$ cat src/rtl/dmem_arb_pkg.sv
// Shared types and sizes for the data-memory arbiter.
// Read-response owner encoding and default bus widths.
package dmem_arb_pkg;

  localparam int DMEM_ADDR_W = 10;
  localparam int DMEM_DATA_W = 32;

  typedef enum logic [1:0] {
    OWN_NONE = 2'd0,
    OWN_CPU  = 2'd1,
    OWN_DBG  = 2'd2
  } owner_t;

endpackage

$ cat src/rtl/dmem_arbiter_if.sv
// CPU, DBG and memory-side signals of the data-memory arbiter.
// slave: arbiter view; master: LSU/DBG/memory environment view.
interface dmem_arbiter_if
  import dmem_arb_pkg::*;
#(
  parameter int ADDR_W = DMEM_ADDR_W,
  parameter int DATA_W = DMEM_DATA_W
);

  logic              cpu_req;
  logic              cpu_we;
  logic [3:0]        cpu_be;
  logic [ADDR_W-1:0] cpu_addr;
  logic [DATA_W-1:0] cpu_wdata;
  logic              cpu_gnt;
  logic              cpu_rvalid;
  logic [DATA_W-1:0] cpu_rdata;

  logic              dbg_req;
  logic              dbg_we;
  logic [3:0]        dbg_be;
  logic [ADDR_W-1:0] dbg_addr;
  logic [DATA_W-1:0] dbg_wdata;
  logic              dbg_gnt;
  logic              dbg_rvalid;
  logic [DATA_W-1:0] dbg_rdata;

  logic [3:0]        mem_we;
  logic [ADDR_W-1:0] mem_addr;
  logic [DATA_W-1:0] mem_wdata;
  logic [DATA_W-1:0] mem_rdata;

  modport slave (
    input  cpu_req, cpu_we, cpu_be,
    input  cpu_addr, cpu_wdata,
    output cpu_gnt, cpu_rvalid, cpu_rdata,
    input  dbg_req, dbg_we, dbg_be,
    input  dbg_addr, dbg_wdata,
    output dbg_gnt, dbg_rvalid, dbg_rdata,
    output mem_we, mem_addr, mem_wdata,
    input  mem_rdata
  );

  modport master (
    output cpu_req, cpu_we, cpu_be,
    output cpu_addr, cpu_wdata,
    input  cpu_gnt, cpu_rvalid, cpu_rdata,
    output dbg_req, dbg_we, dbg_be,
    output dbg_addr, dbg_wdata,
    input  dbg_gnt, dbg_rvalid, dbg_rdata,
    input  mem_we, mem_addr, mem_wdata,
    output mem_rdata
  );

endinterface

$ cat src/rtl/dmem_arb_starve_ctr.sv
// Saturating DBG wait counter; at_max flags a starved DBG.
// Only built when DMEM_ARB_STARVE_EN is defined.
module dmem_arb_starve_ctr #(
  parameter int MAX = 8
) (
  input  logic clk,
  input  logic reset_n,
  input  logic inc,
  input  logic clr,
  output logic at_max
);

  localparam int W = $clog2(MAX + 1);
  localparam logic [W-1:0] MAXV = W'(MAX);

  logic [W-1:0] cnt;

  // clear wins; otherwise count up and stick at MAX
  always_ff @(posedge clk) begin
    if (!reset_n) begin
      cnt <= '0;
    end else if (clr) begin
      cnt <= '0;
    end else if (inc && cnt != MAXV) begin
      cnt <= cnt + W'(1);
    end
  end

  assign at_max = (cnt == MAXV);

endmodule

$ cat src/rtl/dmem_arbiter.sv
// CPU/DBG arbiter and read-response router for the data BRAM.
// DMEM_ARB_STARVE_EN: bound DBG starvation with a wait counter.
module dmem_arbiter
  import dmem_arb_pkg::*;
#(
  parameter int ADDR_W   = DMEM_ADDR_W,
  parameter int DATA_W   = DMEM_DATA_W,
  parameter int MAX_WAIT = 8
) (
  input logic           clk,
  input logic           reset_n,
  dmem_arbiter_if.slave bus
);

  logic   force_dbg;
  logic   cpu_gnt;
  logic   dbg_gnt;
  owner_t resp_own;
  owner_t own_nxt;

  logic [3:0]        we_sel;
  logic [ADDR_W-1:0] addr_sel;
  logic [DATA_W-1:0] wdata_sel;

`ifdef DMEM_ARB_STARVE_EN
  logic at_max;

  dmem_arb_starve_ctr #(
    .MAX (MAX_WAIT)
  ) u_starve_ctr (
    .clk     (clk),
    .reset_n (reset_n),
    .inc     (bus.dbg_req & ~dbg_gnt),
    .clr     (~bus.dbg_req | dbg_gnt),
    .at_max  (at_max)
  );

  assign force_dbg = at_max & bus.dbg_req;
`else
  localparam int unused_max_wait = MAX_WAIT;

  assign force_dbg = 1'b0;
`endif

  assign cpu_gnt = reset_n & bus.cpu_req
                 & ~force_dbg;
  assign dbg_gnt = reset_n & bus.dbg_req
                 & (force_dbg | ~bus.cpu_req);

  // steer the granted master onto the memory port
  always_comb begin
    we_sel    = 4'b0000;
    addr_sel  = bus.cpu_addr;
    wdata_sel = bus.cpu_wdata;
    unique case (1'b1)
      cpu_gnt: begin
        we_sel = bus.cpu_we ? bus.cpu_be
                            : 4'b0000;
      end
      dbg_gnt: begin
        we_sel    = bus.dbg_we ? bus.dbg_be
                               : 4'b0000;
        addr_sel  = bus.dbg_addr;
        wdata_sel = bus.dbg_wdata;
      end
      default: ;
    endcase
  end

  // owner of the read returning next cycle
  always_comb begin
    own_nxt = OWN_NONE;
    unique case (1'b1)
      cpu_gnt: begin
        if (!bus.cpu_we) own_nxt = OWN_CPU;
      end
      dbg_gnt: begin
        if (!bus.dbg_we) own_nxt = OWN_DBG;
      end
      default: ;
    endcase
  end

  // response owner register
  always_ff @(posedge clk) begin
    if (!reset_n) begin
      resp_own <= OWN_NONE;
    end else begin
      resp_own <= own_nxt;
    end
  end

  assign bus.cpu_gnt   = cpu_gnt;
  assign bus.dbg_gnt   = dbg_gnt;
  assign bus.mem_we    = we_sel;
  assign bus.mem_addr  = addr_sel;
  assign bus.mem_wdata = wdata_sel;

  // a read in flight when reset hits is dropped
  assign bus.cpu_rvalid = reset_n
                        & (resp_own == OWN_CPU);
  assign bus.dbg_rvalid = reset_n
                        & (resp_own == OWN_DBG);
  assign bus.cpu_rdata  = bus.mem_rdata;
  assign bus.dbg_rdata  = bus.mem_rdata;

endmodule

$ cat src/flat_wrapper.sv
// flat-port wrapper written by rule: the top's interface ports become plain ports
module dmem_arbiter_flat import dmem_arb_pkg::*;
#(
  parameter int ADDR_W   = DMEM_ADDR_W,
  parameter int DATA_W   = DMEM_DATA_W,
  parameter int MAX_WAIT = 8
)
  (clk, reset_n, bus_cpu_req, bus_cpu_we, bus_cpu_be, bus_cpu_addr, bus_cpu_wdata, bus_cpu_gnt, bus_cpu_rvalid, bus_cpu_rdata, bus_dbg_req, bus_dbg_we, bus_dbg_be, bus_dbg_addr, bus_dbg_wdata, bus_dbg_gnt, bus_dbg_rvalid, bus_dbg_rdata, bus_mem_we, bus_mem_addr, bus_mem_wdata, bus_mem_rdata);
  dmem_arbiter_if #(.ADDR_W(ADDR_W), .DATA_W(DATA_W)) bus_i ();
  input logic clk;
  input logic reset_n;
  input wire logic [$bits(bus_i.cpu_req)-1:0] bus_cpu_req;
  input wire logic [$bits(bus_i.cpu_we)-1:0] bus_cpu_we;
  input wire logic [$bits(bus_i.cpu_be)-1:0] bus_cpu_be;
  input wire logic [$bits(bus_i.cpu_addr)-1:0] bus_cpu_addr;
  input wire logic [$bits(bus_i.cpu_wdata)-1:0] bus_cpu_wdata;
  output wire logic [$bits(bus_i.cpu_gnt)-1:0] bus_cpu_gnt;
  output wire logic [$bits(bus_i.cpu_rvalid)-1:0] bus_cpu_rvalid;
  output wire logic [$bits(bus_i.cpu_rdata)-1:0] bus_cpu_rdata;
  input wire logic [$bits(bus_i.dbg_req)-1:0] bus_dbg_req;
  input wire logic [$bits(bus_i.dbg_we)-1:0] bus_dbg_we;
  input wire logic [$bits(bus_i.dbg_be)-1:0] bus_dbg_be;
  input wire logic [$bits(bus_i.dbg_addr)-1:0] bus_dbg_addr;
  input wire logic [$bits(bus_i.dbg_wdata)-1:0] bus_dbg_wdata;
  output wire logic [$bits(bus_i.dbg_gnt)-1:0] bus_dbg_gnt;
  output wire logic [$bits(bus_i.dbg_rvalid)-1:0] bus_dbg_rvalid;
  output wire logic [$bits(bus_i.dbg_rdata)-1:0] bus_dbg_rdata;
  output wire logic [$bits(bus_i.mem_we)-1:0] bus_mem_we;
  output wire logic [$bits(bus_i.mem_addr)-1:0] bus_mem_addr;
  output wire logic [$bits(bus_i.mem_wdata)-1:0] bus_mem_wdata;
  input wire logic [$bits(bus_i.mem_rdata)-1:0] bus_mem_rdata;
  assign bus_i.cpu_req = bus_cpu_req;
  assign bus_i.cpu_we = bus_cpu_we;
  assign bus_i.cpu_be = bus_cpu_be;
  assign bus_i.cpu_addr = bus_cpu_addr;
  assign bus_i.cpu_wdata = bus_cpu_wdata;
  assign bus_cpu_gnt = bus_i.cpu_gnt;
  assign bus_cpu_rvalid = bus_i.cpu_rvalid;
  assign bus_cpu_rdata = bus_i.cpu_rdata;
  assign bus_i.dbg_req = bus_dbg_req;
  assign bus_i.dbg_we = bus_dbg_we;
  assign bus_i.dbg_be = bus_dbg_be;
  assign bus_i.dbg_addr = bus_dbg_addr;
  assign bus_i.dbg_wdata = bus_dbg_wdata;
  assign bus_dbg_gnt = bus_i.dbg_gnt;
  assign bus_dbg_rvalid = bus_i.dbg_rvalid;
  assign bus_dbg_rdata = bus_i.dbg_rdata;
  assign bus_mem_we = bus_i.mem_we;
  assign bus_mem_addr = bus_i.mem_addr;
  assign bus_mem_wdata = bus_i.mem_wdata;
  assign bus_i.mem_rdata = bus_mem_rdata;
  dmem_arbiter #(.ADDR_W(ADDR_W), .DATA_W(DATA_W), .MAX_WAIT(MAX_WAIT)) u_core (.clk(clk), .reset_n(reset_n), .bus(bus_i));
endmodule
$ cat config.mk
export PLATFORM = asap7
export DESIGN_NAME = dmem_arbiter_flat
export DESIGN_NICKNAME = d
export VERILOG_FILES = /design/src/rtl/dmem_arb_pkg.sv /design/src/rtl/dmem_arbiter_if.sv /design/src/rtl/dmem_arb_starve_ctr.sv /design/src/rtl/dmem_arbiter.sv /design/src/flat_wrapper.sv
export SDC_FILE = /design/constraint.sdc
export NUM_CORES = 1
export LEC_CHECK = 0
export BUFFER_PORTS_ARGS = -buffer_cell BUFx2_ASAP7_75t_R
export CAP_MARGIN = 25
export CORE_MARGIN = 1.5
export CORE_UTILIZATION = 30
export CORNER = WC
export CTS_CLUSTER_DIAMETER = 20
export DETAILED_ROUTE_END_ITERATION = 8
export PLACE_DENSITY = 0.87
export SYNTH_ARGS = -nofsm -noshare
export SYNTH_HDL_FRONTEND = slang
export SYNTH_SLANG_ARGS = --single-unit
$ cat constraint.sdc
# times in ps, capacitances in fF
create_clock -name clk -period 300 [get_ports clk]
set_clock_uncertainty 10 [all_clocks]
set_input_delay 0 -clock clk [delete_from_list [all_inputs] [get_ports clk]]
set_output_delay 0 -clock clk [all_outputs]
set_load 10 [all_outputs]
* Word-level counts from Yosys, hierarchy flattened
Cells that the tools add are included.
** Storage, ports and cells
- Register bits after elaboration :: 2
- Word-level logic and storage cells :: 17
** Operators by class
- Eq/ne operators :: 2
- Multiplexer cells :: 8
- Bitwise gates (word level) :: 6
** Operator list (number)
- $mux W32 :: 1
- $mux W10 :: 1
- $mux W4 :: 2
- $pmux W4 S2 :: 1
- $and A1 B1 Y1 :: 5
- $pmux W2 S2 :: 1
- $eq A2 B1 Y1 const B :: 1
- $eq A2 B2 Y1 const B :: 1
- $mux W2 :: 1
- $mux W1 :: 1
- $not A1 Y1 :: 1

* Depth between registers and ports, before layout
Gate-level depths: netlist of the first run.
- Word-level depth :: 3
- Gate-level depth with buffers :: 5

* Worst setup path after synthesis of the first run
Ideal clock, no wire load.
- Path type :: input to output
- Start point :: input bus_cpu_req
- End point :: output bus_mem_addr[1]
- Data arrival time :: 221.8 ps
- Path slack :: 68.2 ps
- Stages :: 5
- Cells stage by stage :: BUFx3 -> NOR2x2 -> BUFx6f -> BUFx6f -> AO21x1
** Between the ends
- Cells in the longest elaborated chain, start to end :: 3
** Ends and longest elaborated chain
- start: declaration :: RTL line flat_wrapper.sv:12 : input wire logic [$bits(bus_i.cpu_req)-1:0] bus_cpu_req;
- $not A1 Y1 :: RTL line dmem_arbiter.sv:48 : & (force_dbg | ~bus.cpu_req);
- $and A1 B1 Y1 :: RTL line dmem_arbiter.sv:48
- net bus_dbg_gnt :: RTL line flat_wrapper.sv:25 : output wire logic [$bits(bus_i.dbg_gnt)-1:0] bus_dbg_gnt;
- $mux W10 :: RTL line dmem_arbiter.sv:55 : unique case (1'b1)
- end: declaration :: RTL line flat_wrapper.sv:29 : output wire logic [$bits(bus_i.mem_addr)-1:0] bus_mem_addr;
The timed path passes the listed nets, and every way through them passes these cells.

* Final worst setup path of the first run
- Start point :: input reset_n
- End point :: output bus_mem_wdata[1]
** Between the ends
- Cells in the longest elaborated chain, start to end :: 3
** Ends and longest elaborated chain
- start: declaration :: RTL line flat_wrapper.sv:11 : input logic reset_n;
- $and A1 B1 Y1 :: RTL line dmem_arbiter.sv:47 : assign dbg_gnt = reset_n & bus.dbg_req
- $and A1 B1 Y1 :: RTL line dmem_arbiter.sv:48
- $mux W32 :: RTL line dmem_arbiter.sv:55
- end: declaration :: RTL line flat_wrapper.sv:30 : output wire logic [$bits(bus_i.mem_wdata)-1:0] bus_mem_wdata;
Every way passes these cells.

==> impl_metrics.tcl, run 1 <==
set metrics [dict create \
    synth_comb_area_leader "compound AO/OA/AOI/OAI gates" \
    cts_tree "done" \
    routed_wl_um 773 \
    syn2layout_area_growth_pct 57.9 \
    period_minus_slack_ps 267 \
    drtIter0Drc 37 \
    max_stage_delay_ps 60 \
    synth-xor-area-share_pct 0 \
    layout.area.seq_um2 0.583 \
    crit_path_cell_trace "BUFx2, NAND2x2, BUFx5, OA21x2, AO21x1, BUFx2" \
    place.gp.congestion 0.537 \
    max_freq_ghz 3.74 \
    m3_wirelength_um 317 \
    root_buffer "BUFx2" \
    core-area_um2 51.2 \
    ys_warn_count 1 \
    grt_usage_pct 8.20 \
    synth_adder_area_share_pct 0 \
    powerDensity_nw_per_um2 6510 \
    grt.overflow.total 0 \
    rows 26 \
    synth_simple_gate_area_share_pct 5.05 \
    most-common-layout-cells "BUFx2 (184), OA21x2 (42), AO21x1 (42)" \
    setup_tns_ps 0 \
    fp.dieH_um 10.3 \
    setup_viol 0 \
    viasPerCell 6.26 \
    dpl.hpwl_um 559 \
    ios 244 \
    ir_worst_vdd_uv 1030 \
    antenna_cells 0 \
    post_cts_resized 0 \
    vias 2154 \
    holdBufCountCts 34 \
    status "completed" \
    nFillCells 258 \
    cp-end-kind "primary output" \
    synth-seq-area-share_pct 3.61 \
    criticalPathCategory "in2out" \
    dieArea_um2 107 \
    syn_inst 184 \
    ant_nets 0 \
    p_leak_nw 304 \
    clockBufferDepth 2 \
    fin_util_pct 49.9 \
    drc_errors 0 \
    critical_path_required_ps 290 \
    drt-m2-wl_um 219 \
    routedWlPerCell_um 2.25 \
    synth_area_per_cell_um2 0.0878 \
    die_w_um 10.3 \
    drv_slew 0 \
    crit_arrival_ps 257 \
    dr_wl_m4_um 137 \
    cts_inserted_buffers 3 \
    rsz0062_at_grt "false" \
    multi_input_area_um2 9.24 \
    final_common_cell "BUFx2" \
    hold_class "in2reg" \
    reg.largest.list "u_core.resp_own: 2 flops" \
    h-tree-depth 1 \
    synth_cell_types 12 \
    finalCritPeriodShare_pct 89.1 \
    syn-num-nets 314 \
    port_buffers 147 \
    dr.pass1.iters 4 \
    hold_violations 0 \
    grt_max_degree 26 \
    holdPathStages 4 \
    netlist_area_um2 16.2 \
    relSlewSlack_pct 49.3 \
    largest_register_ffs 2 \
    start_util_pct 31.6 \
    cts.sink_count 2 \
    cts_setup_buffers 0 \
    drive_gt1_share_pct 81.2 \
    start_kind "primary input" \
    grt_pass1_wl_um 1140 \
    max_flop_register "u_core.resp_own" \
    crit_top_cell "BUFx2" \
    maxCapViolations 0 \
    clk_pin_slew_ps 11 \
    synth-seq-cells 2 \
    worst_slew_pin_slew_ps 162 \
    first_global_vias 2221 \
    synth-compound-area-share_pct 52.2 \
    path_max_fanout 19 \
    layout.nets 424 \
    cpMaxStageDelayCell "BUFx2" \
]
[critical path, delay by kind of cell]
kind	cells	cell delay (ps)
AOI/OAI and AO/OA	2	67
buffers and inverters	3	150
and+or+nand+nor	1	32
[metrics by stage]
stage,hold slack (ps),cell area [um^2],instances,setup slack (ps),power [W]
2_1_floorplan,6.79,16.2,184,68.2,0.000128
6_report,5.57,25.5,344,32.6,0.000166
5_1_grt,4.98,25.5,344,23.3,0.000170
4_1_cts,5.34,25.5,344,34.3,0.000167
3_3_place_gp,-9.70,22.8,307,37.9,0.000106
3_5_place_dp,-9.70,22.8,307,34.9,0.000107
[metal layers]
layer | part of all wire [%] | GRT usage, % | vias up
M1 | - | - | 781
M6 | 0 | 0 | 0
M2 | 28 | 13.1 | 950
M7 | 0 | 0 | -
M3 | 41 | 15.4 | 270
M4 | 18 | 6.70 | 153
M5 | 13 | 5.35 | 0
[final cells by class]
type | count | area share (%)
clock buffers | 3 | 0.857
inverters | 4 | 0.686
multi-input cells | 96 | 36.2
flip-flops and latches | 2 | 2.29
well taps | 52 | 5.94
repair buffers | 187 | 54.0
[cell usage after synthesis]
cell type / number / area, um^2
AND2x2: 3 / 0.262
AND3x1: 3 / 0.262
AO21x1: 42 / 3.67
AO32x1: 4 / 0.467
BUFx2: 78 / 5.69
BUFx3: 2 / 0.175
BUFx6f: 2 / 0.292
DFFHQNx1: 2 / 0.583
INVx1: 4 / 0.175
NAND2x2: 1 / 0.146
NOR2x2: 1 / 0.146
OA21x2: 42 / 4.29
[path summary, 6_finish.rpt]
kind	startpoint	to	slack (ps)
max	reset_n	bus_mem_wdata[1]	33
min	bus_cpu_we	u_core.resp_own[0]	6
[where the power goes]
| group | internal (W) | switching (W) | total, W |
|---|---|---|---|
| clock | 0.00000777 | 0.00000349 | 0.0000113 |
| sequential | 0.00000652 | 0.000000111 | 0.00000664 |
| combinational | 0.0000435 | 0.000104 | 0.000148 |
| total | 0.0000578 | 0.000108 | 0.000166 |
[kinds of logic (layout without fill, tap and decap cells)]
group / after synthesis / in the layout
flops: 2 / 2
compound gates: 88 / 88
buf+inv: 86 / 194
simple gates: 8 / 8
No activity file was read; power rests on OpenSTA's default activity.
==> run 2, diff against run 1 <==
- HOLD_SLACK_MARGIN: unset -> 12.0
==> run 2 against run 1 <==
Net effect:
- sequential cell count unchanged
- clock-buffer cell count did not move
- sequential power is essentially flat
- power hardly changed
- largest power group unchanged
==> impl_metrics.tcl, run 2 (synthesis results as in run 1) <==
set metrics [dict create \
    clockBufferDepth 2 \
    rows 26 \
    finalInstanceArea_um2 25.6 \
    pwr-share-comb_pct 89.2 \
    vias 2166 \
    multi_input_area_um2 9.24 \
    cts_tree "done" \
    clkPwrFrac_pct 6.8 \
    drc_errors 0 \
    dr.pass1.iters 4 \
    hold_class "in2reg" \
    cts.sink_count 2 \
    ant_nets 0 \
    setup_viol 0 \
    grt_max_degree 26 \
    worst_slew_pin_slew_ps 162 \
    root_buffer "BUFx2" \
    place.gp.congestion 0.537 \
    grt.overflow.total 0 \
    period_minus_slack_ps 267 \
    most-common-layout-cells "BUFx2 (185), OA21x2 (42), AO21x1 (42)" \
    internal_power_w 0.0000579 \
    cp-end-kind "primary output" \
    hold_violations 0 \
    routed_wl_um 772 \
    layout.area.seq_um2 0.583 \
    swShare_pct 65.0 \
    grt_pass1_wl_um 1140 \
    fp.dieH_um 10.3 \
    cts_setup_buffers 0 \
    rsz0062_at_grt "false" \
    largest_register_ffs 2 \
    p_seq_share_pct 4.0 \
    drive_gt1_share_pct 81.2 \
    finalCritPeriodShare_pct 89.1 \
    path_max_fanout 19 \
    cts_inserted_buffers 3 \
    die_w_um 10.3 \
    max_flop_register "u_core.resp_own" \
    port_buffers 147 \
    start_kind "primary input" \
    crit_start "reset_n" \
    nFillCells 257 \
    routedWlPerCell_um 2.24 \
    ios 244 \
    holdBufCountCts 35 \
    start_util_pct 31.6 \
    antenna_cells 0 \
    max_freq_ghz 3.74 \
    ir_worst_vdd_uv 1030 \
    reg.largest.list "u_core.resp_own: 2 flops" \
    final_common_cell "BUFx2" \
    p_leak_nw 305 \
    syn2layout_area_growth_pct 58.4 \
    maxCapViolations 0 \
    drtIter0Drc 35 \
    criticalPathCategory "in2out" \
    relSlewSlack_pct 49.3 \
    viasPerCell 6.28 \
    drv_slew 0 \
    setup_tns_ps 0 \
    dieArea_um2 107 \
    clk_pin_slew_ps 11 \
    hp-start "bus_dbg_we" \
    h-tree-depth 1 \
    grt_usage_pct 8.20 \
    layout.nets 425 \
    crit_arrival_ps 257 \
    critical_path_required_ps 290 \
    first_global_vias 2221 \
    post_cts_resized 0 \
    core-area_um2 51.2 \
    powerDensity_nw_per_um2 6490 \
    switching_power_w 0.000108 \
    status "completed" \
    dpl.hpwl_um 559 \
    postPlaceCellArea_um2 22.8 \
]
==> run 2: cell count changes in the layout (fill, tap and decap cells not counted), sizes merged <==
cell  delta
BUF      +1
==> run 2: area by class of cell <==
| cell class | count | area share, % |
|---|---|---|
| inverters | 4 | 0.684 |
| multi-input cells | 96 | 36.1 |
| clock buffers | 3 | 0.855 |
| flip-flops and latches | 2 | 2.28 |
| well taps | 52 | 5.93 |
| repair buffers | 188 | 54.1 |
==> run 2: power groups by stage <==
stage	logic [W]	registers (W)	clock network (W)
after floorplan	0.000121	0.00000673	0
after CTS	0.000149	0.00000664	0.0000114
final	0.000148	0.00000664	0.0000113
after global routing	0.000152	0.00000664	0.0000121
after global placement	0.0000995	0.00000674	0
after detailed placement	0.000100	0.00000675	0
==> run 2: metrics by stage <==
step	total power [W]	hold slack (ps)	cells	utilization (%)	worst slack (ps)
after CTS	0.000167	13.2	345	50.0	34.3
after global routing	0.000170	16.5	345	50.0	23.3
after floorplan	0.000128	6.79	184	-	68.2
after global placement	0.000106	-9.70	307	44.6	37.9
final	0.000166	15.9	345	50.0	32.8
after detailed placement	0.000107	-9.70	307	44.6	34.9
==> run 2: path summary, 6_finish.rpt <==
kind / to / slack, ps / cells after the start
min: u_core.resp_own[1] / 16 / 4
max: bus_mem_wdata[1] / 33 / 6
==> run 2: metal layers <==
| metal | up-vias | track usage, % | routed length, um |
|---|---|---|---|
| M7 | - | 0 | 0 |
| M6 | 0 | 0 | 0 |
| M5 | 0 | 5.35 | 99 |
| M4 | 155 | 6.70 | 139 |
| M3 | 276 | 15.4 | 317 |
| M2 | 952 | 13.1 | 216 |
| M1 | 783 | - | - |
==> run 2: worst max-delay path, stage by stage <==
cell	delay (ps)
BUFx2	34
NAND2x2	32
BUFx5	55
OA21x2	41
AO21x1	26
BUFx2	60
==> run 3, diff against run 2 <==
- CORE_UTILIZATION: 30 -> 28
- PLACE_DENSITY: 0.87 -> 0.82
- clock period: 300 -> 247 ps (I/O delays scaled with it)
==> run 3 against run 2 <==
Net effect:
- sequential cell count is the same
- hold slack lost 2.7 ps
- critical path type unchanged
- clock-buffer cell count unchanged
- critical path depth unchanged
- first-iteration DRC count shrank 46%
==> impl_metrics.tcl, run 3 (synthesis results as in run 1) <==
set metrics [dict create \
    status "completed" \
    fin_util_pct 47.4 \
    swShare_pct 64.6 \
    path_buf_inv 3 \
    drv_slew 0 \
    stdcell_count 348 \
    postPlaceCellArea_um2 23.2 \
    criticalPathCategory "in2out" \
    cts.sink_count 2 \
    fin_ws_ps 7.18 \
    ir_worst_vdd_uv 966 \
    clockBufferDepth 2 \
    first_global_vias 2149 \
    crit_top_cell "BUFx2" \
    crit_arrival_ps 230 \
    drt-m2-wl_um 223 \
    grt_pass1_wl_um 1080 \
    vias 2054 \
    routed.top_layer "M5" \
    grt.overflow.total 0 \
    port_buffers 147 \
    clkPwrFrac_pct 6.7 \
    p_seq_share_pct 4.0 \
    routedWlPerCell_um 2.16 \
    pwr-share-comb_pct 89.4 \
    most-common-layout-cells "BUFx2 (180), OA21x2 (42), AO21x1 (42), BUFx3 (6), BUFx6f (6)" \
    viasPerCell 5.90 \
    cts_setup_buffers 0 \
    dpl.hpwl_um 554 \
    hp-start "bus_dbg_we" \
    worst_slew_pin_slew_ps 163 \
    die_w_um 10.6 \
    hold_class "in2reg" \
    placedCellCount 310 \
    m3_wirelength_um 274 \
    powerDensity_nw_per_um2 7780 \
    ant_nets 0 \
    holdPathStages 4 \
    critical_path_required_ps 237 \
    setup_viol 0 \
    max_flop_register "u_core.resp_own" \
    crit_path_cell_trace "BUFx2, NAND2x2, BUFx6f, OA21x2, AO21x1, BUFx2" \
    grt_usage_pct 7.49 \
    dr.pass1.iters 3 \
    setup_tns_ps 0 \
    p_leak_nw 322 \
    routed_wl_um 753 \
    max_stage_delay_ps 58 \
    dr_wl_m4_um 142 \
    h-tree-depth 1 \
    cpMaxStageDelayCell "BUFx2" \
    root_buffer "BUFx2" \
    path_max_fanout 22 \
    start_kind "primary input" \
    fp.dieH_um 10.6 \
    finalInstanceArea_um2 26.1 \
    place.gp.congestion 0.519 \
    period_minus_slack_ps 240 \
    rows 27 \
    reg.largest.list "u_core.resp_own: 2 flops" \
    dieArea_um2 112 \
    rsz0062_at_grt "false" \
    cts_tree "done" \
    nFillCells 283 \
    grt_max_degree 26 \
    max_freq_ghz 4.17 \
    internal_power_w 0.0000716 \
    relSlewSlack_pct 49.1 \
    dp_slack_ps 1.09 \
    final_common_cell "BUFx2" \
    maxCapViolations 0 \
    start_util_pct 29.3 \
    layout.nets 426 \
    drive_gt1_share_pct 81.3 \
    ios 244 \
    clk_pin_slew_ps 10 \
    antenna_cells 0 \
    cts_inserted_buffers 3 \
    crit_family "buffers and inverters" \
    largest_register_ffs 2 \
    finalCritPeriodShare_pct 97.1 \
    switching_power_w 0.000131 \
    core-area_um2 55.1 \
    hold_path_end "u_core.resp_own[1]" \
    syn2layout_area_growth_pct 61.5 \
    drc_errors 0 \
    cp-end-kind "primary output" \
    hold_violations 0 \
    drtIter0Drc 19 \
]
[run 3: per-layer routing]
layer | vias up | track usage [%]
M6 | 0 | 0
M5 | 0 | 5.78
M2 | 857 | 13.0
M4 | 131 | 6.31
M3 | 281 | 12.5
M7 | - | 0
M1 | 785 | -
[run 3: how the worst max path moves through the flow]
stage / cells past startpoint / from / slack (ps) / end
after CTS: 6 / reset_n / 0.2 / bus_mem_we[3]
after floorplan: 5 / bus_cpu_req / 15 / bus_mem_addr[1]
after global placement: 6 / reset_n / 3 / bus_mem_we[3]
after global routing: 3 / u_core.resp_own[0] / 0.07 / bus_cpu_rvalid
final: 6 / reset_n / 7 / bus_mem_wdata[16]
after detailed placement: 6 / reset_n / 1 / bus_mem_we[3]
[run 3: metrics by stage]
step | power [W] | hold slack [ps]
2_1_floorplan | 0.000155 | 6.79
3_3_place_gp | 0.000130 | -9.70
3_5_place_dp | 0.000131 | -9.70
4_1_cts | 0.000204 | 12.7
5_1_grt | 0.000208 | 13.5
6_report | 0.000203 | 13.2
[run 3: power groups by stage]
stage,registers (W),logic (W),clock network [W]
after floorplan,0.00000818,0.000147,0
after global placement,0.00000818,0.000122,0
after detailed placement,0.00000819,0.000123,0
after CTS,0.00000805,0.000182,0.0000138
after global routing,0.00000806,0.000186,0.0000142
final,0.00000805,0.000181,0.0000136
[run 3: repair_timing]
| item | 4_1_cts | 5_1_grt |
|---|---|---|
| endpoints found under the hold margin | 66 | 0 |
| setup endpoints to repair | 2 | 4 |
| pin swaps | 0 | 0 |
| resized for setup | 2 | 4 |
| cloned | 0 | 0 |
| hold buffers | 35 | 0 |
[run 3: cell type report]
type,instances,area (um^2),share of cell area (%)
inverters,4,0.175,0.670
clock buffers,3,0.219,0.838
multi-input cells,96,9.24,35.4
repair buffers,189,14.3,54.8
well taps,54,1.57,6.03
flip-flops and latches,2,0.583,2.23
